The PDK used here is IHP SG13G2 with a modified .lib file: the timing, capacitance and power values were changed, while the .lef, .gds and wire RC files are unchanged. All results below are for the modified .lib, and differ from what the original PDK gives.

**config.mk**
```make
export PLATFORM = ihp-sg13g2
export DESIGN_NAME = axis_to_uart_tx
export DESIGN_NICKNAME = d
export VERILOG_FILES = /design/src/rtl/axis_to_uart_tx.sv
export SDC_FILE = /design/constraint.sdc
export NUM_CORES = 1
export LEC_CHECK = 0
export ABC_AREA = 1
export BUFFER_PORTS_ARGS = -buffer_cell sg13g2_buf_2
export CAP_MARGIN = 25
export CORE_UTILIZATION = 49
export CTS_CLUSTER_SIZE = 5
export DETAILED_ROUTE_END_ITERATION = 10
export LIB_FILES = /design/modified/sg13g2_stdcell_typ_1p20V_25C.lib
export PLACE_DENSITY_LB_ADDON = 0.08
export SLEW_MARGIN = 20
export SYNTH_ARGS = -nofsm -noshare
export SYNTH_HDL_FRONTEND = slang
export SYNTH_SLANG_ARGS = --single-unit
```
**constraint.sdc**
```tcl
create_clock -name aclk -period 0.8 [get_ports aclk]
set_clock_uncertainty 0.1 [all_clocks]
set_input_delay 0.16 -clock aclk [delete_from_list [all_inputs] [get_ports aclk]]
set_output_delay 0.16 -clock aclk [all_outputs]
set_load 0.05 [all_outputs]
```
**src/rtl/axis_to_uart_tx.sv**
```systemverilog
// AXI-Stream to UART transmitter: accepts one word per handshake and serialises
// it as start, LSB-first data, optional parity and one or two stop bits.
module axis_to_uart_tx #(
  parameter int CLK_FREQ      = 100,
  parameter int BIT_RATE      = 115200,
  parameter int BIT_PER_WORD  = 8,
  parameter int PARITY_BIT    = 0,
  parameter int STOP_BITS_NUM = 1
) (
  input  logic                    aclk,
  input  logic                    aresetn,
  input  logic [BIT_PER_WORD-1:0] s_axis_tdata,
  input  logic                    s_axis_tvalid,
  output logic                    s_axis_tready,
  output logic                    tx,
  output logic                    busy
);

  localparam int BIT_CYCLES = (CLK_FREQ * 1_000_000) / BIT_RATE;
  localparam int CW = (BIT_CYCLES < 2) ? 1 : $clog2(BIT_CYCLES);
  localparam int BW = $clog2(BIT_PER_WORD);
  localparam logic [CW-1:0] CYC_LAST = CW'(BIT_CYCLES - 1);
  localparam logic [BW-1:0] BIT_LAST = BW'(BIT_PER_WORD - 1);

  if (BIT_CYCLES < 2) begin : g_bad_rate
    $error("axis_to_uart_tx: BIT_CYCLES must be at least 2");
  end
  if (BIT_PER_WORD < 5 || BIT_PER_WORD > 9) begin : g_bad_width
    $error("axis_to_uart_tx: BIT_PER_WORD must be 5..9");
  end
  if (PARITY_BIT < 0 || PARITY_BIT > 2) begin : g_bad_parity
    $error("axis_to_uart_tx: PARITY_BIT must be 0, 1 or 2");
  end
  if (STOP_BITS_NUM < 1 || STOP_BITS_NUM > 2) begin : g_bad_stop
    $error("axis_to_uart_tx: STOP_BITS_NUM must be 1 or 2");
  end

  typedef enum logic [2:0] {IDLE, START, DATA, PARITY, STOP1, STOP2} state_e;

  state_e                  state_q, state_d;
  logic [CW-1:0]           cyc_q, cyc_d;
  logic [BW-1:0]           bit_q, bit_d;
  logic [BIT_PER_WORD-1:0] shift_q, shift_d;
  logic                    parity_q, parity_d;
  logic                    tx_q, tx_d;
  logic                    tready_q, tready_d;
  logic                    bit_end;

  assign bit_end       = (cyc_q == CYC_LAST);
  assign s_axis_tready = tready_q;
  assign tx            = tx_q;
  assign busy          = (state_q != IDLE);

  // tx_d always carries the level of the bit that starts on the next edge,
  // so the registered line changes exactly on bit boundaries.
  always_comb begin
    state_d  = state_q;
    cyc_d    = bit_end ? '0 : cyc_q + 1'b1;
    bit_d    = bit_q;
    shift_d  = shift_q;
    parity_d = parity_q;
    tx_d     = tx_q;
    tready_d = 1'b0;
    case (state_q)
      IDLE: begin
        tx_d     = 1'b1;
        tready_d = 1'b1;
        cyc_d    = '0;
        if (s_axis_tvalid && tready_q) begin
          shift_d  = s_axis_tdata;
          parity_d = (PARITY_BIT == 1) ? ~^s_axis_tdata : ^s_axis_tdata;
          bit_d    = '0;
          tx_d     = 1'b0;
          tready_d = 1'b0;
          state_d  = START;
        end
      end
      START: begin
        if (bit_end) begin
          tx_d    = shift_q[0];
          bit_d   = '0;
          state_d = DATA;
        end
      end
      DATA: begin
        if (bit_end) begin
          if (bit_q == BIT_LAST) begin
            if (PARITY_BIT != 0) begin
              tx_d    = parity_q;
              state_d = PARITY;
            end else begin
              tx_d    = 1'b1;
              state_d = STOP1;
            end
          end else begin
            shift_d = shift_q >> 1;
            tx_d    = shift_q[1];
            bit_d   = bit_q + 1'b1;
          end
        end
      end
      PARITY: begin
        if (bit_end) begin
          tx_d    = 1'b1;
          state_d = STOP1;
        end
      end
      STOP1: begin
        tx_d = 1'b1;
        if (bit_end) begin
          if (STOP_BITS_NUM == 2) begin
            state_d = STOP2;
          end else begin
            tready_d = 1'b1;
            state_d  = IDLE;
          end
        end
      end
      STOP2: begin
        tx_d = 1'b1;
        if (bit_end) begin
          tready_d = 1'b1;
          state_d  = IDLE;
        end
      end
      default: begin
        tx_d    = 1'b1;
        cyc_d   = '0;
        state_d = IDLE;
      end
    endcase
  end

  always_ff @(posedge aclk or negedge aresetn) begin
    if (!aresetn) begin
      state_q  <= IDLE;
      cyc_q    <= '0;
      bit_q    <= '0;
      shift_q  <= '0;
      parity_q <= 1'b0;
      tx_q     <= 1'b1;
      tready_q <= 1'b0;
    end else begin
      state_q  <= state_d;
      cyc_q    <= cyc_d;
      bit_q    <= bit_d;
      shift_q  <= shift_d;
      parity_q <= parity_d;
      tx_q     <= tx_d;
      tready_q <= tready_d;
    end
  end

endmodule

```
**ihp-sg13g2_excerpts/config.mk**
```make
# Some lines of ihp-sg13g2/config.mk
# A value set with ?= is a default, which the design's own settings replace.
export DONT_USE_CELLS += \
sg13g2_lgcp_1 \
sg13g2_sighold \
sg13g2_slgcp_1 \
sg13g2_dfrbp_2
export IO_PLACER_V ?= Metal2
export IO_PLACER_H ?= Metal3
export MIN_ROUTING_LAYER    ?= Metal2
export MAX_ROUTING_LAYER    ?= Metal5
```
**ihp-sg13g2_excerpts/tech.lef**
```lef
# Some lines of ihp-sg13g2/lef/sg13g2_tech.lef
LAYER Metal1
  TYPE ROUTING ;
  DIRECTION HORIZONTAL ;
  PITCH 0.42 ;
  WIDTH 0.16 ;
END Metal1
LAYER Metal2
  TYPE ROUTING ;
  DIRECTION VERTICAL ;
  PITCH 0.48 ;
  WIDTH 0.20 ;
END Metal2
LAYER Metal3
  TYPE ROUTING ;
  DIRECTION HORIZONTAL ;
  PITCH 0.42 ;
  WIDTH 0.20 ;
END Metal3
LAYER Metal4
  TYPE ROUTING ;
  DIRECTION VERTICAL ;
  PITCH 0.48 ;
  WIDTH 0.20 ;
END Metal4
LAYER Metal5
  TYPE ROUTING ;
  DIRECTION HORIZONTAL ;
  PITCH 0.42 ;
  WIDTH 0.20 ;
END Metal5
# Some lines of ihp-sg13g2/lef/sg13g2_stdcell.lef
SITE CoreSite
  CLASS CORE ;
  SIZE 0.48 BY 3.78 ;
END CoreSite
```
**ihp-sg13g2_excerpts/setRC.tcl**
```tcl
# Some lines of ihp-sg13g2/setRC.tcl
# kohm/um and pF/um, for estimates until the routed wires are extracted.
set_layer_rc -layer Metal2 -resistance 2.53519E-03 -capacitance 1.69121E-04
set_layer_rc -layer Metal3 -resistance 1.54329E-03 -capacitance 1.82832E-04
set_layer_rc -layer Metal4 -resistance 6.31424E-04 -capacitance 1.66454E-04
set_layer_rc -layer Metal5 -resistance 6.84051E-04 -capacitance 8.57431E-05
set_wire_rc -signal -resistance 2.07259E-03 -capacitance 1.73072E-04
set_wire_rc -clock -resistance 2.48603E-03 -capacitance 1.44812E-04
```
**ihp-sg13g2_excerpts/modified/cells.lib**
```liberty
/* modified .lib (not the original values) */
/* An excerpt, not the whole library; the values are the modified ones that the flow read. It holds,
   for a selection of cell families, the type with the most total area after synthesis of the first
   run. It also covers part of the worst setup path after synthesis of the first run. Delay tables
   are given for some arcs of that path, cut to the rows and columns near its slews and loads. Of an
   arc's conditions, only those that set its delay on the path are kept. Further tables are
   examples, with their first few index points only. Everything else is left out. */
/* /design/modified/sg13g2_stdcell_typ_1p20V_25C.lib (modified) */
library (sg13g2_stdcell_typ_1p20V_25C) {
  delay_model : table_lookup;
  capacitive_load_unit (1,pf);
  leakage_power_unit : "1pW";
  time_unit : "1ns";
  voltage_unit : "1V";
  nom_voltage : 1.2;
  power_lut_template (POWER_7x7ds1) {
    variable_1 : input_transition_time;
    variable_2 : total_output_net_capacitance;
  }
  lu_table_template (TIMING_DELAY_7x7ds1) {
    variable_1 : input_net_transition;
    variable_2 : total_output_net_capacitance;
  }
  power_lut_template (passive_POWER_7x1ds1) {
    variable_1 : input_transition_time;
  }
  cell (sg13g2_a21oi_1) {
    area : 9.072;
    cell_leakage_power : 42.3565;
    pin (Y) {
      direction : "output";
      function : "!((A1*A2)+B1)";
      timing () {
        related_pin : "A1";
        timing_sense : negative_unate;
        timing_type : combinational;
        cell_rise (TIMING_DELAY_7x7ds1) {
          index_1 ("0.0186, 0.0966, 0.174");
          index_2 ("0.001, 0.0234, 0.039");
          values ( \
            "0.0431574, 0.164407, 0.247237", \
            "0.066836, 0.194269, 0.277489", \
            "0.0797977, 0.219376, 0.303655" \
          );
        }
      }
    }
    pin (A1) {
      direction : "input";
      capacitance : 0.00301392;
    }
    pin (A2) {
      direction : "input";
      capacitance : 0.00304949;
    }
    pin (B1) {
      direction : "input";
      capacitance : 0.00287829;
    }
  }
  cell (sg13g2_and2_2) {
    area : 10.8864;
    cell_leakage_power : 98.8504;
    pin (X) {
      direction : "output";
      function : "(A*B)";
      timing () {
        related_pin : "A";
        timing_sense : positive_unate;
        timing_type : combinational;
        cell_rise (TIMING_DELAY_7x7ds1) {
          index_1 ("0.0186, 0.0966");
          index_2 ("0.001, 0.0468");
          values ( \
            "0.0566357, 0.110336", \
            "0.081725, 0.136006" \
          );
        }
      }
    }
    pin (A) {
      direction : "input";
      capacitance : 0.00269096;
    }
    pin (B) {
      direction : "input";
      capacitance : 0.00270641;
    }
  }
  cell (sg13g2_buf_1) {
    area : 7.2576;
    cell_leakage_power : 69.4997;
    pin (X) {
      direction : "output";
      function : "A";
      timing () {
        related_pin : "A";
        timing_sense : positive_unate;
        timing_type : combinational;
        cell_rise (TIMING_DELAY_7x7ds1) {
          index_1 ("0.0186, 0.0966");
          index_2 ("0.001, 0.0234");
          values ( \
            "0.0392637, 0.0910989", \
            "0.0655497, 0.11789" \
          );
        }
      }
    }
    pin (A) {
      direction : "input";
      capacitance : 0.00228602;
    }
  }
  cell (sg13g2_dfrbpq_1) {
    area : 48.9888;
    cell_leakage_power : 178.681;
    pin (Q) {
      direction : "output";
      function : "IQ";
      timing () {
        related_pin : "CLK";
        timing_sense : non_unate;
        timing_type : rising_edge;
        cell_fall (TIMING_DELAY_7x7ds1) {
          index_1 ("0.0186, 0.0966");
          index_2 ("0.001, 0.0234, 0.039");
          values ( \
            "0.135771, 0.184024, 0.214483", \
            "0.168867, 0.217231, 0.247811" \
          );
        }
      }
    }
    pin (CLK) {
      direction : "input";
      capacitance : 0.00207726;
      internal_power () {
        rise_power (passive_POWER_7x1ds1) {
          index_1 ("0.0186, 0.0966, 0.174");
          values ( \
            "0.0162388, 0.0156709, 0.0157097" \
          );
        }
      }
    }
    pin (D) {
      direction : "input";
      capacitance : 0.00106471;
    }
    pin (RESET_B) {
      direction : "input";
      capacitance : 0.00381499;
    }
    ff (IQ,IQN) {
      clear : "RESET_B'";
      clocked_on : "CLK";
      next_state : "D";
    }
  }
  cell (sg13g2_inv_1) {
    area : 5.4432;
    cell_leakage_power : 22.6812;
    pin (Y) {
      direction : "output";
      function : "!(A)";
      timing () {
        related_pin : "A";
        timing_sense : negative_unate;
        timing_type : combinational;
        cell_fall (TIMING_DELAY_7x7ds1) {
          index_1 ("0.0186, 0.0966, 0.174");
          index_2 ("0.001, 0.0234, 0.039");
          values ( \
            "0.0143163, 0.0519467, 0.0767578", \
            "0.0285726, 0.084852, 0.111947", \
            "0.0362929, 0.109364, 0.141244" \
          );
        }
      }
    }
    pin (A) {
      direction : "input";
      capacitance : 0.00240866;
    }
  }
  cell (sg13g2_nand2_1) {
    area : 7.2576;
    cell_leakage_power : 55.247;
    pin (Y) {
      direction : "output";
      function : "!(A*B)";
    }
    pin (A) {
      direction : "input";
      capacitance : 0.00216445;
    }
    pin (B) {
      direction : "input";
      capacitance : 0.00223359;
    }
  }
  cell (sg13g2_nand2_2) {
    area : 10.8864;
    pin (Y) {
      direction : "output";
      function : "!(A*B)";
      timing () {
        related_pin : "A";
        timing_sense : negative_unate;
        timing_type : combinational;
        cell_fall (TIMING_DELAY_7x7ds1) {
          index_1 ("0.0186, 0.0966, 0.174");
          index_2 ("0.0468, 0.078, 0.1296");
          values ( \
            "0.133626, 0.202784, 0.317096", \
            "0.17668, 0.246679, 0.361166", \
            "0.214077, 0.288369, 0.404534" \
          );
        }
      }
    }
    pin (A) {
      direction : "input";
      capacitance : 0.00419372;
    }
    pin (B) {
      direction : "input";
      capacitance : 0.00428485;
    }
  }
  cell (sg13g2_nor2_1) {
    area : 7.2576;
    cell_leakage_power : 36.4863;
    pin (Y) {
      direction : "output";
      function : "!(A+B)";
      internal_power () {
        related_pin : "B";
        rise_power (POWER_7x7ds1) {
          index_1 ("0.0186, 0.0966, 0.174");
          index_2 ("0.001, 0.0234");
          values ( \
            "0.00231879, 0.0027525", \
            "0.0022322, 0.00248956", \
            "0.00239216, 0.0024666" \
          );
        }
      }
    }
    pin (A) {
      direction : "input";
      capacitance : 0.00249336;
    }
    pin (B) {
      direction : "input";
      capacitance : 0.00239363;
    }
  }
  cell (sg13g2_nor2b_1) {
    area : 9.072;
    pin (Y) {
      direction : "output";
      function : "!(A+!B_N)";
      timing () {
        related_pin : "A";
        timing_sense : negative_unate;
        timing_type : combinational;
        cell_fall (TIMING_DELAY_7x7ds1) {
          index_1 ("0.0186, 0.0966");
          index_2 ("0.001, 0.0234");
          values ( \
            "0.0159614, 0.0538101", \
            "0.0314478, 0.0874452" \
          );
        }
      }
    }
    pin (A) {
      direction : "input";
      capacitance : 0.00239725;
    }
    pin (B_N) {
      direction : "input";
      capacitance : 0.00185806;
    }
  }
  cell (sg13g2_o21ai_1) {
    area : 9.072;
    cell_leakage_power : 78.5168;
    pin (Y) {
      direction : "output";
      function : "!((A1+A2)*B1)";
      timing () {
        related_pin : "B1";
        timing_sense : negative_unate;
        timing_type : combinational;
        when : "(!A1 * A2)";
        cell_rise (TIMING_DELAY_7x7ds1) {
          index_1 ("0.0186, 0.0966");
          index_2 ("0.001, 0.0234");
          values ( \
            "0.0170373, 0.067511", \
            "0.0324948, 0.0957164" \
          );
        }
      }
      internal_power () {
        related_pin : "B1";
        rise_power (POWER_7x7ds1) {
          index_1 ("0.0186, 0.0966, 0.174");
          index_2 ("0.001, 0.0234");
          values ( \
            "0.00212315, 0.002767", \
            "0.00193088, 0.00247109", \
            "0.00211677, 0.00228974" \
          );
        }
      }
    }
    pin (A1) {
      direction : "input";
      capacitance : 0.00269724;
    }
    pin (A2) {
      direction : "input";
      capacitance : 0.00267248;
    }
    pin (B1) {
      direction : "input";
      capacitance : 0.0025677;
    }
  }
}
```
# results with the modified .lib
== Yosys cells after proc, flatten, opt, wreduce, memory -nomap -nowiden ==
Cells that the tools add are included.

* $add $sub $neg: 2
* Equality and inequality tests: 14
* Mux-type cells: 25
* Reduce and logical (&&, ||, !) cells: 11

{| class="wikitable"
|+ Operator list
! cell !! number
|-
| 2-to-1 mux 3 bit || 9
|-
| 2-to-1 mux 8 bit || 3
|-
| 2-to-1 mux 10 bit || 2
|-
| case mux 8 bit (2 select lines) || 1
|-
| case mux 3 bit (5 select lines) || 1
|-
| != test 2 bit, second input constant || 6
|-
| adder 10 x 1 -> 10 bit, second input constant || 1
|-
| == test 10 bit, second input constant || 1
|-
| == test 3 bit, second input constant || 3
|-
| case mux 3 bit (3 select lines) || 1
|-
| == test 3 x 2 -> 1 bit, second input constant || 2
|-
| 2-to-1 mux 1 bit || 6
|-
| AND reduction 6 bit || 1
|-
| nonzero test 3 bit || 2
|-
| AND reduction 5 bit || 1
|-
| OR reduction 5 bit || 1
|-
| case mux 1 bit (4 select lines) || 1
|-
| AND reduction 4 bit || 1
|-
| adder 3 x 1 -> 3 bit, second input constant || 1
|-
| == test 3 x 1 -> 1 bit, second input constant || 1
|-
| zero test 3 bit || 1
|-
| AND reduction 3 bit || 1
|-
| != test 2 x 1 -> 1 bit, second input constant || 1
|-
| case mux 1 bit (2 select lines) || 1
|-
| other kinds (3) || 3
|}

* Flip-flop bits (word level): 26
* Input port bits: 11
* Output and inout port bits: 3
* Logic and storage cells: 58

== Longest topological paths before layout ==
Gate-level depths: netlist of the first run.

* Depth after elaboration: 4
* Mapped depth: 10
* Mapped depth without buffers: 10

== Least setup slack after synthesis of the first run ==
Ideal clock, no wire load.

* Path kind: register to register
* Start point: register state_q[2]
* End point: register shift_q[1]
* Arrival time: 714 ps
* Required time: 598 ps
* Setup slack: -116 ps
* Stages on the path, launching flop included: 10
* Path buffers: 0
* Period minus slack after synthesis: 916 ps
* Cell sequence: dfrbpq_1 -> nor2_2 -> nand2_2 -> nor2b_1 -> inv_1 -> o21ai_1 -> nor2_2 -> inv_4 -> nor2b_1 -> nor2_1

* Word-level cells in the longest chain between the ends: 3
* Elaborated cells on any way between the ends: 8
* Classes of those cells: eq/ne: 4; mux: 1; reduce/logical: 3

{| class="wikitable"
|+ RTL lines
! what !! RTL line !! source
|-
| start: declaration || 40 || <nowiki>state_e state_q, state_d;</nowiki>
|-
| start signal: assignment || 144 || <nowiki>state_q <= state_d;</nowiki>
|-
| == test 3 x 2 -> 1 bit / zero test 3 bit (equally long branches) || 64 || <nowiki>case (state_q)</nowiki>
|-
| != test 2 bit (no source line) / nonzero test 2 bit (equally long branches) || - ||
|-
| AND reduction 4 bit (no source line) || - ||
|-
| end signal: assignment || 147 || <nowiki>shift_q <= shift_d;</nowiki>
|-
| end: declaration || 43 || <nowiki>logic [BIT_PER_WORD-1:0] shift_q, shift_d;</nowiki>
|}

Several ways; a longest one is shown, not always the timed one.
A chain may end at the register's enable or synchronous reset.

== Worst setup path after layout of the first run ==
* Start point: register cyc_q[0]
* End point: register bit_q[0]

* Word-level cells in the longest chain between the ends: 3
* Elaborated cells on any way between the ends: 4
* Classes of those cells: eq/ne: 3; reduce/logical: 1

{| class="wikitable"
|+ RTL lines
! what !! RTL line !! source
|-
| start: declaration || 41 || <nowiki>logic [CW-1:0] cyc_q, cyc_d;</nowiki>
|-
| start signal: assignment || 145 || <nowiki>cyc_q <= cyc_d;</nowiki>
|-
| == test 10 bit (*) || 49 || <nowiki>assign bit_end = (cyc_q == CYC_LAST);</nowiki>
|-
| != test 2 bit (no source line) || - ||
|-
| AND reduction 5 bit (no source line) (*) || - ||
|-
| end signal: assignment || 146 || <nowiki>bit_q <= bit_d;</nowiki>
|-
| end: declaration || 42 || <nowiki>logic [BW-1:0] bit_q, bit_d;</nowiki>
|}

Every way passes the cells marked *; elsewhere a longest branch is shown, timed or not.

== The excerpt's cells in the synthesized netlist of the first run ==
{| class="wikitable"
|+ Instances and area
! cell type !! number !! total area (sq um)
|-
| dfrbpq_1 || 26 || 1273.7
|-
| nor2_1 || 41 || 297.6
|-
| o21ai_1 || 21 || 190.5
|-
| nor2b_1 || 14 || 127.0
|-
| inv_1 || 21 || 114.3
|-
| nand2_1 || 12 || 87.1
|-
| a21oi_1 || 3 || 27.2
|-
| nand2_2 || 2 || 21.8
|-
| and2_2 || 1 || 10.9
|-
| buf_1 || 1 || 7.3
|-
| types not in the excerpt (11) || 34 || 342.9
|-
| all cells || 176 || 2500.2
|}

== Worst setup path after synthesis of the first run, arc by arc ==
Ideal clock, no wire load.

* Path kind: register to register
* Launch clock arrival: 0.0000 ns

{| class="wikitable"
|+ Arcs
! cell type !! timing arc !! edges !! input slew (ns) !! fanout !! load capacitance (pF) !! cell delay (ns)
|-
| dfrbpq_1 || CLK to Q || rise to fall || 0.0000 || 7 || 0.0186 || 0.1657
|-
| nor2_2 || A to Y || fall to rise || 0.0571 || 2 || 0.0067 || 0.0503
|-
| nand2_2 || A to Y || rise to fall || 0.0358 || 4 || 0.0568 || 0.1653
|-
| nor2b_1 || A to Y || fall to rise || 0.1820 || 4 || 0.0098 || 0.1007
|-
| inv_1 || A to Y || rise to fall || 0.0897 || 3 || 0.0072 || 0.0424
|-
| o21ai_1 || B1 to Y || fall to rise || 0.0298 || 4 || 0.0131 || 0.0475
|-
| nor2_2 || B to Y || rise to fall || 0.1064 || 9 || 0.0283 || 0.0712
|-
| inv_4 || A to Y || fall to rise || 0.0493 || 7 || 0.0176 || 0.0262
|-
| nor2b_1 || A to Y || rise to fall || 0.0222 || 1 || 0.0023 || 0.0190
|-
| nor2_1 || B to Y || fall to rise || 0.0160 || 1 || 0.0011 || 0.0256
|}

* Arrival time: 0.7138 ns
* Required time: 0.5981 ns
* Setup slack: -0.1157 ns

# results with the modified .lib
==> flow_summary_export.csv, run 1 <==
group,metric,value,unit
sta,slew_headroom,94.3,%
run_status,violations,"setup timing",
synthesis,synth_comb_area_leader,"simple AND/OR/NAND/NOR gates",
grt,grtUsageTotal,6.28,%
floorplan,nWellTaps,0,
critical_path,cp_slowest_cell,"dfrbpq_1",
run_status,status,"finished, violations left",
cts,numCtsBuffers,5,
synthesis,avgSynthCellArea,14.2,um^2
sta,report.final.slew_viol_count,0,
min_path,hp-class,"in -> reg",
cts,cts_sinks,26,
place,place_area,0.00293,mm^2
pwr,p_per_area,903,mW/mm^2
sta,post-route-period-util,108,%
critical_path,path_cells,"and2_2, nand2_2, nor3_2, buf_2, nor2_1, nor2_2, nand2_2, nor2b_1, nor2_1",
sta,grt_setup_unrepaired,"yes",
critical_path,cpPeakStageDelay,0.17,ns
cts,cts.reportedPaths.clkPinSlew,0.04,ns
synthesis,synth-simple-area-share,34.0,%
detailed_routing,drt-pass1-iter-count,4,
place,port_buffers,13,
grt,metal3_usage,9.46,%
place,dp_cells,224,
grt,grt_first_pass_wirelength,7980,um
critical_path,arrival,0.82,ns
floorplan,core-area,0.00483,mm^2
grt,antenna_found_initial,0,
synthesis,synth_cells,176,
synthesis,ys_ff_latch,26,
floorplan,die_h,106,um
floorplan,die_area,0.0113,mm^2
detailed_routing,drtIter0Drc,69,
critical_path,cp-end-kind,"register",
critical_path,crit_buf_inv,1,
layout,multi_input_area,0.00121,mm^2
critical_path,worst-setup-path-type,"reg -> reg",
layout,area.growth.synth_to_final,34.3,%
min_path,hold-path-cell-count,3,
sta,hold_viol_final,0,
place,gp_congestion,0.511,
sta,drv_fanout,0,
place,hpwl,3370,um
pwr,p_total,3.03,mW
critical_path,cp_max_fo,5,
critical_path,crit_cells,9,
grt,grt_util_metal2,16.2,%
cts,cts_buffer_depth,2,
detailed_routing,drc,0,
cts,clk_latency,0.15,ns
grt,grt_pass1_vias,1395,
sta,fmax,1.16,GHz
detailed_routing,routedWlPerCell,19.2,um
floorplan,initial_core_util,51.7,%
synthesis,synth_cell_types,21,
synthesis,syn_area,0.00250,mm^2
layout,drive_gt1_share,34.8,%
synthesis,yosysWarningCount,1,
detailed_routing,ant_nets,0,
cts,cts_tree,"built",
synthesis,synth_compound_area_share,8.71,%
sta,fin_ws,-0.0656,ns
layout,fin_nets,261,
pwr,p_leak,72.3,nW
synthesis,ys_seq_area_share,50.9,%
job,maxCapViolCount,0,
critical_path,cp-start-kind,"register",
critical_path,crit_family,"simple AND/OR/NAND/NOR gates",
floorplan,fp.dieW,106,um
floorplan,std_cell_rows,18,
grt,grt_max_degree,9,
pwr,ir_drop,7.06,mV
layout,seqCellArea,0.00128,mm^2
sta,finalCriticalPeriod,0.866,ns
detailed_routing,vias_per_cell,5.42,
sta,tightest_slew,0.142,ns
critical_path,cp.required,0.75,ns
cts,root_buffer,"buf_4",
floorplan,ios,14,
detailed_routing,vias,1355,
cts,cts_htree_levels,2,
sta,finalSetupTns,-0.533,ns
grt,grt-busiest-layer,"Metal2",
layout,final_util,69.4,%
synthesis,synth_xor_area_share,0,%
layout,layout.cells.non_filler,250,
layout,fill_cells,247,
critical_path,reg2reg_depth,9,
grt,globalRoute.totalOverflow,0,
layout,antennaDiodeCount,0,
synthesis,mappedNetlistNets,187,
layout,final_area,0.00336,mm^2
detailed_routing,wirelength,4790,um
synthesis,synth.area.mux_share,0,%
grt,gr-usage-metal4,0.391,%
sta,setup_viol,18,
[stage by stage]
step                      hold WS (ns)  worst slack (ns)
after detailed placement         0.121           -0.0725
after CTS                       0.0405           -0.0438
after global placement           0.119           -0.0496
after floorplan                  0.107           -0.0665
after global routing            0.0490            -0.134
final                           0.0511           -0.0656
[Yosys cell counts]
cell type / number / share of area, %
nor2b_1: 14 / 5.1
and2_2: 1 / 0.44
inv_1: 21 / 4.6
nor3_1: 11 / 4.0
o21ai_1: 21 / 7.6
nand3b_1: 1 / 0.51
nand2_1: 12 / 3.5
buf_1: 1 / 0.29
nand2b_1: 7 / 2.5
a21oi_1: 3 / 1.1
nor2_1: 41 / 12
nor4_1: 2 / 0.87
nand2_2: 2 / 0.87
and2_1: 1 / 0.36
nand3_1: 2 / 0.73
nor3_2: 1 / 0.65
inv_2: 2 / 0.58
nor4_2: 1 / 0.87
nor2_2: 4 / 1.7
inv_4: 2 / 0.87
dfrbpq_1: 26 / 51
[cell type report]
| cell class | instances | share of cell area, % |
|---|---|---|
| Clock buffer | 7 | 2.59 |
| Inverter | 25 | 4.76 |
| Multi-Input combinational cell | 124 | 36.1 |
| Sequential cell | 26 | 38.2 |
| Timing Repair Buffer | 68 | 18.4 |
[final timing paths]
check | from | endpoint | slack (ns)
max in group asynchronous | aresetn | cyc_q[5]$_DFF_PN0_ | 0.37
setup / recovery | cyc_q[0]$_DFF_PN0_ | bit_q[0]$_DFFE_PN0P_ | -0.07
hold / removal | s_axis_tdata[7] | shift_q[7]$_DFFE_PN0P_ | 0.05
setup reg to reg | cyc_q[0]$_DFF_PN0_ | bit_q[0]$_DFFE_PN0P_ | -0.07
min in group asynchronous | aresetn | shift_q[4]$_DFFE_PN0P_ | 0.09
hold reg to reg | shift_q[7]$_DFFE_PN0P_ | shift_q[7]$_DFFE_PN0P_ | 0.13
[placed cells by master, fill, tap and decap left out]
cell      synthesis  final
nand3_1           2      2
nor3_1           11      7
buf_8             0      2
buf_16            0      1
nor2b_1          14     11
o21ai_1          21     21
a21oi_1           3      2
nor2_1           41     26
dfrbpq_2          0      4
inv_1            21     16
and2_2            1      1
buf_1             1     41
buf_4             0      6
nor2b_2           0      3
nand2_2           2      8
nand2b_1          7      7
dfrbpq_1         26     22
inv_4             2      2
and2_1            1      1
nor4_2            1      3
buf_2             0     25
nand2_1          12      6
a21oi_2           0      1
inv_2             2      7
nor2_2            4     19
nor3_2            1      5
nand3b_1          1      1
[per-layer routing]
metal	wire length, um	up-vias	part of all wire, %
Metal1	-	725	-
Metal2	2610	590	54
Metal3	1980	40	41
Metal4	205	0	4.3
Metal5	0	-	0
[sequential cells by signal, summed over array words and instances, names as in the netlist]
| register | flops |
|---|---|
| bit_q | 3 |
| cyc_q | 10 |
| s_axis_tready | 1 |
| shift_q | 8 |
| state_q | 3 |
| tx | 1 |
[worst min-delay path, stage by stage]
cell and delay, ns:
buf_2 0.05, nand2_1 0.03, o21ai_1 0.03
[cells by family (layout without fill, tap and decap cells)]
group	count (synthesis)	count (layout)
DFF	26	26
AOI/OAI and AO/OA	24	24
buffers and inverters	26	100
and+or+nand+nor	100	100
[power breakdown]
part	total (mW)	switching [mW]	internal [mW]
sequential	2.51	0	2.51
clock	0.469	0.251	0.218
combinational	0.0474	0.0207	0.0267
[repair_timing]
item | CTS | global route
resized for setup | 21 | 25
pin swaps | 12 | 15
setup buffers | 14 | 7
setup endpoints to repair | 20 | 26
hold buffers | 0 | 0
gates cloned | 0 | 0
Power figures use the tool's default switching activity.
==> run 2, diff against run 1 <==
Settings changed: CORE_MARGIN from default to 22.
# results with the modified .lib
==> run 2 against run 1 <==
Effect of this change:
- the flow still finishes with violations (setup timing)
- sequential power hardly changed
- power is 0.11% lower
- hold slack better by 0.0023 ns
- combinational power is 3% higher
- count of clock-buffer cells in the layout stayed put
- via count is 4.6% lower
- highest routed layer unchanged
- register-to-register slack hardly changed
- final cell count is 4.4% lower
- largest power group unchanged
- die area is 18% higher
- largest cell class unchanged
- design area is 3.0% lower
- non-clock buffer count is 11 lower
==> flow_summary_export.csv, run 2 (synthesis gave the netlist of run 1 again) <==
group,metric,value,unit
run_status,status,"finished, violations left",
run_status,violations,"setup timing",
cts,clk_latency,0.14,ns
grt,grt_pass1_vias,1316,
floorplan,initial_core_util,51.7,%
detailed_routing,routedWlPerCell,18.3,um
layout,final_area,0.00326,mm^2
cts,cts.reportedPaths.clkPinSlew,0.03,ns
layout,regMostFlops,"cyc_q",
critical_path,path_cells,"and2_2, nand2_2, nor3_2, buf_2, nor2_1, nor2_2, nand2_2, o21ai_1",
layout,antennaDiodeCount,0,
layout,layout.cells.non_filler,239,
critical_path,crit_cells,8,
layout,mostFrequentLayoutCells,"buf_1, nor2_1, o21ai_1",
layout,reg_top3,"cyc_q: 10 flops, shift_q: 8 flops",
sta,post-route-period-util,107,%
layout,area.growth.synth_to_final,30.2,%
critical_path,crit_family,"simple AND/OR/NAND/NOR gates",
floorplan,std_cell_rows,18,
cts,cts_htree_levels,2,
floorplan,nWellTaps,0,
sta,setup_viol,19,
sta,slew_headroom,93.9,%
sta,report.final.slew_viol_count,0,
pwr,p_total,3.03,mW
layout,largest_register_ffs,10,
floorplan,fp.dieW,115,um
detailed_routing,vias,1293,
layout,fin_nets,250,
grt,globalRoute.totalOverflow,0,
detailed_routing,drc,0,
sta,hold_viol_final,0,
floorplan,core-area,0.00483,mm^2
grt,grtUsageTotal,4.67,%
cts,numCtsBuffers,5,
detailed_routing,wirelength,4360,um
grt,antenna_found_initial,0,
cts,cts_sinks,26,
critical_path,crit_buf_inv,1,
job,maxCapViolCount,0,
critical_path,cp-end-kind,"register",
place,gp_congestion,0.505,
layout,multi_input_area,0.00120,mm^2
sta,tightest_slew,0.152,ns
place,dp_cells,225,
layout,drive_gt1_share,33.5,%
place,place_area,0.00293,mm^2
floorplan,ios,14,
grt,grt_first_pass_wirelength,7280,um
detailed_routing,vias_per_cell,5.41,
sta,grt_setup_unrepaired,"yes",
place,hpwl,3370,um
critical_path,cp_slowest_cell,"dfrbpq_2",
grt,grt_max_degree,9,
cts,root_buffer,"buf_4",
floorplan,die_area,0.0133,mm^2
cts,cts_tree,"built",
layout,seqCellArea,0.00129,mm^2
sta,finalSetupTns,-0.730,ns
layout,final_util,67.3,%
critical_path,arrival,0.79,ns
sta,fmax,1.17,GHz
sta,drv_fanout,0,
layout,final_common_cell,"buf_1",
critical_path,cpMostUsedCell,"nand2_2",
critical_path,cp_max_fo,5,
min_path,hold-path-cell-count,3,
place,port_buffers,13,
layout,fill_cells,240,
pwr,p_leak,76.1,nW
critical_path,cp.required,0.74,ns
floorplan,die_h,115,um
pwr,p_per_area,930,mW/mm^2
critical_path,reg2reg_depth,8,
critical_path,cp-start-kind,"register",
min_path,hp-class,"in -> reg",
sta,finalCriticalPeriod,0.855,ns
sta,fin_ws,-0.0550,ns
cts,cts_buffer_depth,2,
detailed_routing,drtIter0Drc,33,
detailed_routing,ant_nets,0,
critical_path,worst-setup-path-type,"reg -> reg",
pwr,ir_drop,8.15,mV
critical_path,cpPeakStageDelay,0.17,ns
detailed_routing,drt-pass1-iter-count,4,
==> run 2: changes by cell type in the layout (fill, tap and decap cells not counted), moves of 2 or more <==
| cell | before | now |
|---|---|---|
| nor2_1 | 26 | 33 |
| nor2b_1 | 11 | 8 |
| dfrbpq_2 | 4 | 7 |
| dfrbpq_1 | 22 | 19 |
| nor2b_2 | 3 | 6 |
| buf_1 | 41 | 37 |
| buf_2 | 25 | 18 |
| buf_8 | 2 | 4 |
| nor2_2 | 19 | 12 |
==> run 2: worst register-to-register path, delay by kind of cell (launching register included) <==
kind | cells | stage delay (ns)
AOI/OAI and AO/OA | 1 | 0.06
buffers and inverters | 1 | 0.09
and+or+nand+nor | 6 | 0.32
DFF | 1 | 0.17
==> run 2: worst paths after layout <==
kind,start,endpoint,slack [ns]
max in group asynchronous,aresetn,state_q[0]$_DFFE_PN0P_,0.36
min in group asynchronous,aresetn,shift_q[4]$_DFFE_PN0P_,0.10
worst max-delay path,cyc_q[0]$_DFF_PN0_,bit_q[2]$_DFFE_PN0P_,-0.06
worst max register to register,cyc_q[0]$_DFF_PN0_,bit_q[2]$_DFFE_PN0P_,-0.06
worst min register to register,shift_q[7]$_DFFE_PN0P_,shift_q[7]$_DFFE_PN0P_,0.13
worst min-delay path,s_axis_tdata[7],shift_q[7]$_DFFE_PN0P_,0.05
==> run 2: stage by stage <==
stage	hold WS, ns	setup slack (ns)
after floorplan	0.107	-0.0665
after global placement	0.119	-0.0484
after detailed placement	0.120	-0.105
after CTS	0.0458	-0.0478
after global routing	0.0469	-0.111
final	0.0534	-0.0550
==> run 2: routing by layer <==
metal	vias up	part of all wire, %	track usage [%]	routed length [um]
Metal3	26	43	7.50	1870
Metal4	0	2.6	0	115
Metal1	705	-	-	-
Metal5	-	0	0	0
Metal2	562	54	11.7	2380
==> run 2: cell type report <==
class / count / share of cell area (%)
inverter: 25 / 5.24
multi-input combinational: 124 / 36.8
timing repair buffer: 57 / 15.7
sequential: 26 / 39.5
clock buffer: 7 / 2.68
==> run 2: report_power, final <==
part / switching [mW] / internal, mW / total [mW]
Clock: 0.242 / 0.217 / 0.459
Sequential: 0 / 2.52 / 2.52
Combinational: 0.0196 / 0.0290 / 0.0486
Total: 0.262 / 2.76 / 3.03
==> run 2: repair_timing <==
item                       in CTS  in global routing
setup buffers                   4                  4
hold buffers                    0                  0
setup endpoints to repair      23                 27
pin swaps                       8                 10
resized for setup              16                 26
==> run 3, diff against run 2 <==
Settings changed: ABC_AREA 1 to default.
# results with the modified .lib
==> run 3 against run 2 <==
Effect of this change:
- the flow still finishes with violations (setup timing)
- synthesized area fell by 2.3%
- hold slack better by 0.0012 ns
- critical path depth shrank 2
- utilization down 2.7 points
- synthesized cell count is 18% lower
- critical path type unchanged
==> flow_summary_export.csv, run 3 <==
group,metric,value,unit
synthesis,synth.area.top_cells,"dfrbpq_1, nor2_1, a221oi_1",
sta,tightest_slew,0.150,ns
sta,report.final.slew_viol_count,0,
critical_path,cp-end-kind,"register",
cts,cts.reportedPaths.clkPinSlew,0.04,ns
synthesis,avgSynthCellArea,17.0,um^2
layout,final_common_cell,"buf_1",
floorplan,initial_core_util,51.2,%
synthesis,synth_cell_types,27,
detailed_routing,wl_metal4,94,um
floorplan,die_area,0.0131,mm^2
detailed_routing,ant_nets,0,
detailed_routing,wirelength,4280,um
layout,final_area,0.00308,mm^2
layout,final_util,64.6,%
synthesis,synth_top_cell_area_share,52.2,%
synthesis,synth_common_cells,"dfrbpq_1, nor2_1, inv_1",
grt,globalRoute.totalOverflow,0,
run_status,violations,"setup timing",
pwr,ir_drop,8.22,mV
detailed_routing,routed.top_layer,"Metal4",
layout,reg_top3,"cyc_q: 10 flops, shift_q: 8 flops",
cts,root_buffer,"buf_4",
cts,cts_buffer_depth,2,
place,hpwl,3250,um
cts,cts_tree,"built",
layout,antennaDiodeCount,0,
critical_path,cpPeakStageDelay,0.16,ns
layout,mostFrequentLayoutCells,"buf_1, nor2_1, dfrbpq_1",
sta,setup_viol,19,
detailed_routing,vias,1161,
sta,grt_setup_unrepaired,"yes",
detailed_routing,drt-pass1-iter-count,4,
layout,seqCellArea,0.00128,mm^2
critical_path,cp.required,0.73,ns
synthesis,mappedNetlistNets,155,
cts,cts_sinks,26,
sta,finalCriticalPeriod,0.896,ns
detailed_routing,dr_wl_metal3,1660,um
synthesis,ys_ff_latch,26,
synthesis,yosysWarningCount,1,
synthesis,synth_top_cell_by_area,"dfrbpq_1",
pwr,p_leak,79.4,nW
layout,fill_cells,260,
floorplan,core-area,0.00477,mm^2
detailed_routing,drtIter0Drc,47,
place,gp_congestion,0.465,
grt,grt_first_pass_wirelength,7070,um
layout,multi_input_area,0.00104,mm^2
detailed_routing,routedWlPerCell,20.6,um
sta,drv_fanout,0,
synthesis,syn_area,0.00244,mm^2
layout,fin_nets,218,
critical_path,path_cells,"and4_1, and4_2, a22oi_1, buf_4, buf_1, a221oi_1",
critical_path,arrival,0.82,ns
layout,largest_register_ffs,10,
cts,cts_hold_buffers,0,
place,place_area,0.00284,mm^2
critical_path,cp-start-kind,"register",
pwr,p_per_area,948,mW/mm^2
grt,antenna_found_initial,0,
floorplan,ios,14,
synthesis,ys.flop_type,"dfrbpq_1",
floorplan,nWellTaps,0,
sta,slew_headroom,94.0,%
cts,cts_htree_levels,2,
floorplan,die_h,115,um
min_path,hp-class,"in -> reg",
sta,fmax,1.12,GHz
cts,numCtsBuffers,5,
sta,hold_viol_final,0,
run_status,status,"finished, violations left",
synthesis,synth_cells,144,
floorplan,fp.dieW,115,um
detailed_routing,metal2Wirelength,2520,um
critical_path,cp_max_fo,7,
grt,grtUsageTotal,4.99,%
detailed_routing,vias_per_cell,5.58,
critical_path,worst-setup-path-type,"reg -> reg",
sta,post-route-period-util,112,%
synthesis,ys_seq_area_share,52.2,%
floorplan,std_cell_rows,18,
cts,clk_latency,0.15,ns
place,port_buffers,13,
job,maxCapViolCount,0,
detailed_routing,drc,0,
layout,drive_gt1_share,24.0,%
layout,regMostFlops,"cyc_q",
grt,grt_max_degree,9,
critical_path,cp_slowest_cell,"dfrbpq_2",
sta,fin_ws,-0.0958,ns
grt,grt_pass1_vias,1220,
layout,area.growth.synth_to_final,26.2,%
## run 3: area by class of cell
cell class / instances / area share, %
sequential: 26 / 41.7
multi-input combinational: 98 / 33.8
timing repair buffer: 60 / 18.6
clock buffer: 8 / 3.06
inverter: 16 / 2.89
## run 3: what timing repair did
item,in CTS,in global routing
gates resized for setup,11,12
pin swaps,5,10
gates cloned,0,0
setup endpoints to repair,21,22
setup buffers,1,6
## run 3: worst paths after layout
path,start,end,slack (ns),cells after the start
worst max register to register,cyc_q[5]$_DFF_PN0_,shift_q[0]$_DFFE_PN0P_,-0.1,6
worst max-delay path,cyc_q[5]$_DFF_PN0_,shift_q[0]$_DFFE_PN0P_,-0.1,6
max in group asynchronous,aresetn,tx$_DFFE_PN1P_,0.32,2
worst min-delay path,s_axis_tdata[4],shift_q[4]$_DFFE_PN0P_,0.05,3
min in group asynchronous,aresetn,cyc_q[4]$_DFF_PN0_,0.08,1
worst min register to register,shift_q[5]$_DFFE_PN0P_,shift_q[4]$_DFFE_PN0P_,0.16,2
## run 3: through the flow
stage | setup slack [ns] | std cells | power, mW | hold slack, ns | setup TNS [ns]
6_report | -0.0958 | 208 | 2.92 | 0.0546 | -0.944
4_1_cts | -0.0703 | 203 | 2.94 | 0.0486 | -0.817
3_3_place_gp | -0.0615 | 195 | 2.47 | 0.143 | -0.435
3_5_place_dp | -0.0623 | 195 | 2.47 | 0.148 | -0.709
2_1_floorplan | -0.0960 | 144 | 2.44 | 0.119 | -0.743
5_1_grt | -0.141 | 208 | 2.98 | 0.0463 | -1.86
## run 3: critical path: cells and delay by family (launching register included)
| family | cells | cell delay [ns] |
|---|---|---|
| AND/OR/NAND/NOR | 2 | 0.23 |
| buffers and inverters | 2 | 0.13 |
| AO/OA/AOI/OAI | 2 | 0.15 |
| flip-flops | 1 | 0.16 |
## run 3: report_power, final
group          switching [mW]  internal (mW)
clock network           0.242          0.229
registers                   0           2.42
logic                  0.0178         0.0123
## run 3: routing by layer
layer / vias to the layer above / GRT usage [%]
Metal1: 644 / -
Metal2: 505 / 13.8
Metal3: 12 / 7.10
Metal4: 0 / 0
Metal5: - / 0
## run 3: logic make-up (layout without fill, tap and decap cells)
logic type,after synthesis,in the layout,synth area share [%]
and+or+nand+nor,62,62,23.1
DFF,26,26,52.2
buffers and inverters,20,84,6.09
muxes,2,2,1.49
xor gates and xnor gates,9,9,5.35
AOI/OAI and AO/OA,25,25,11.8
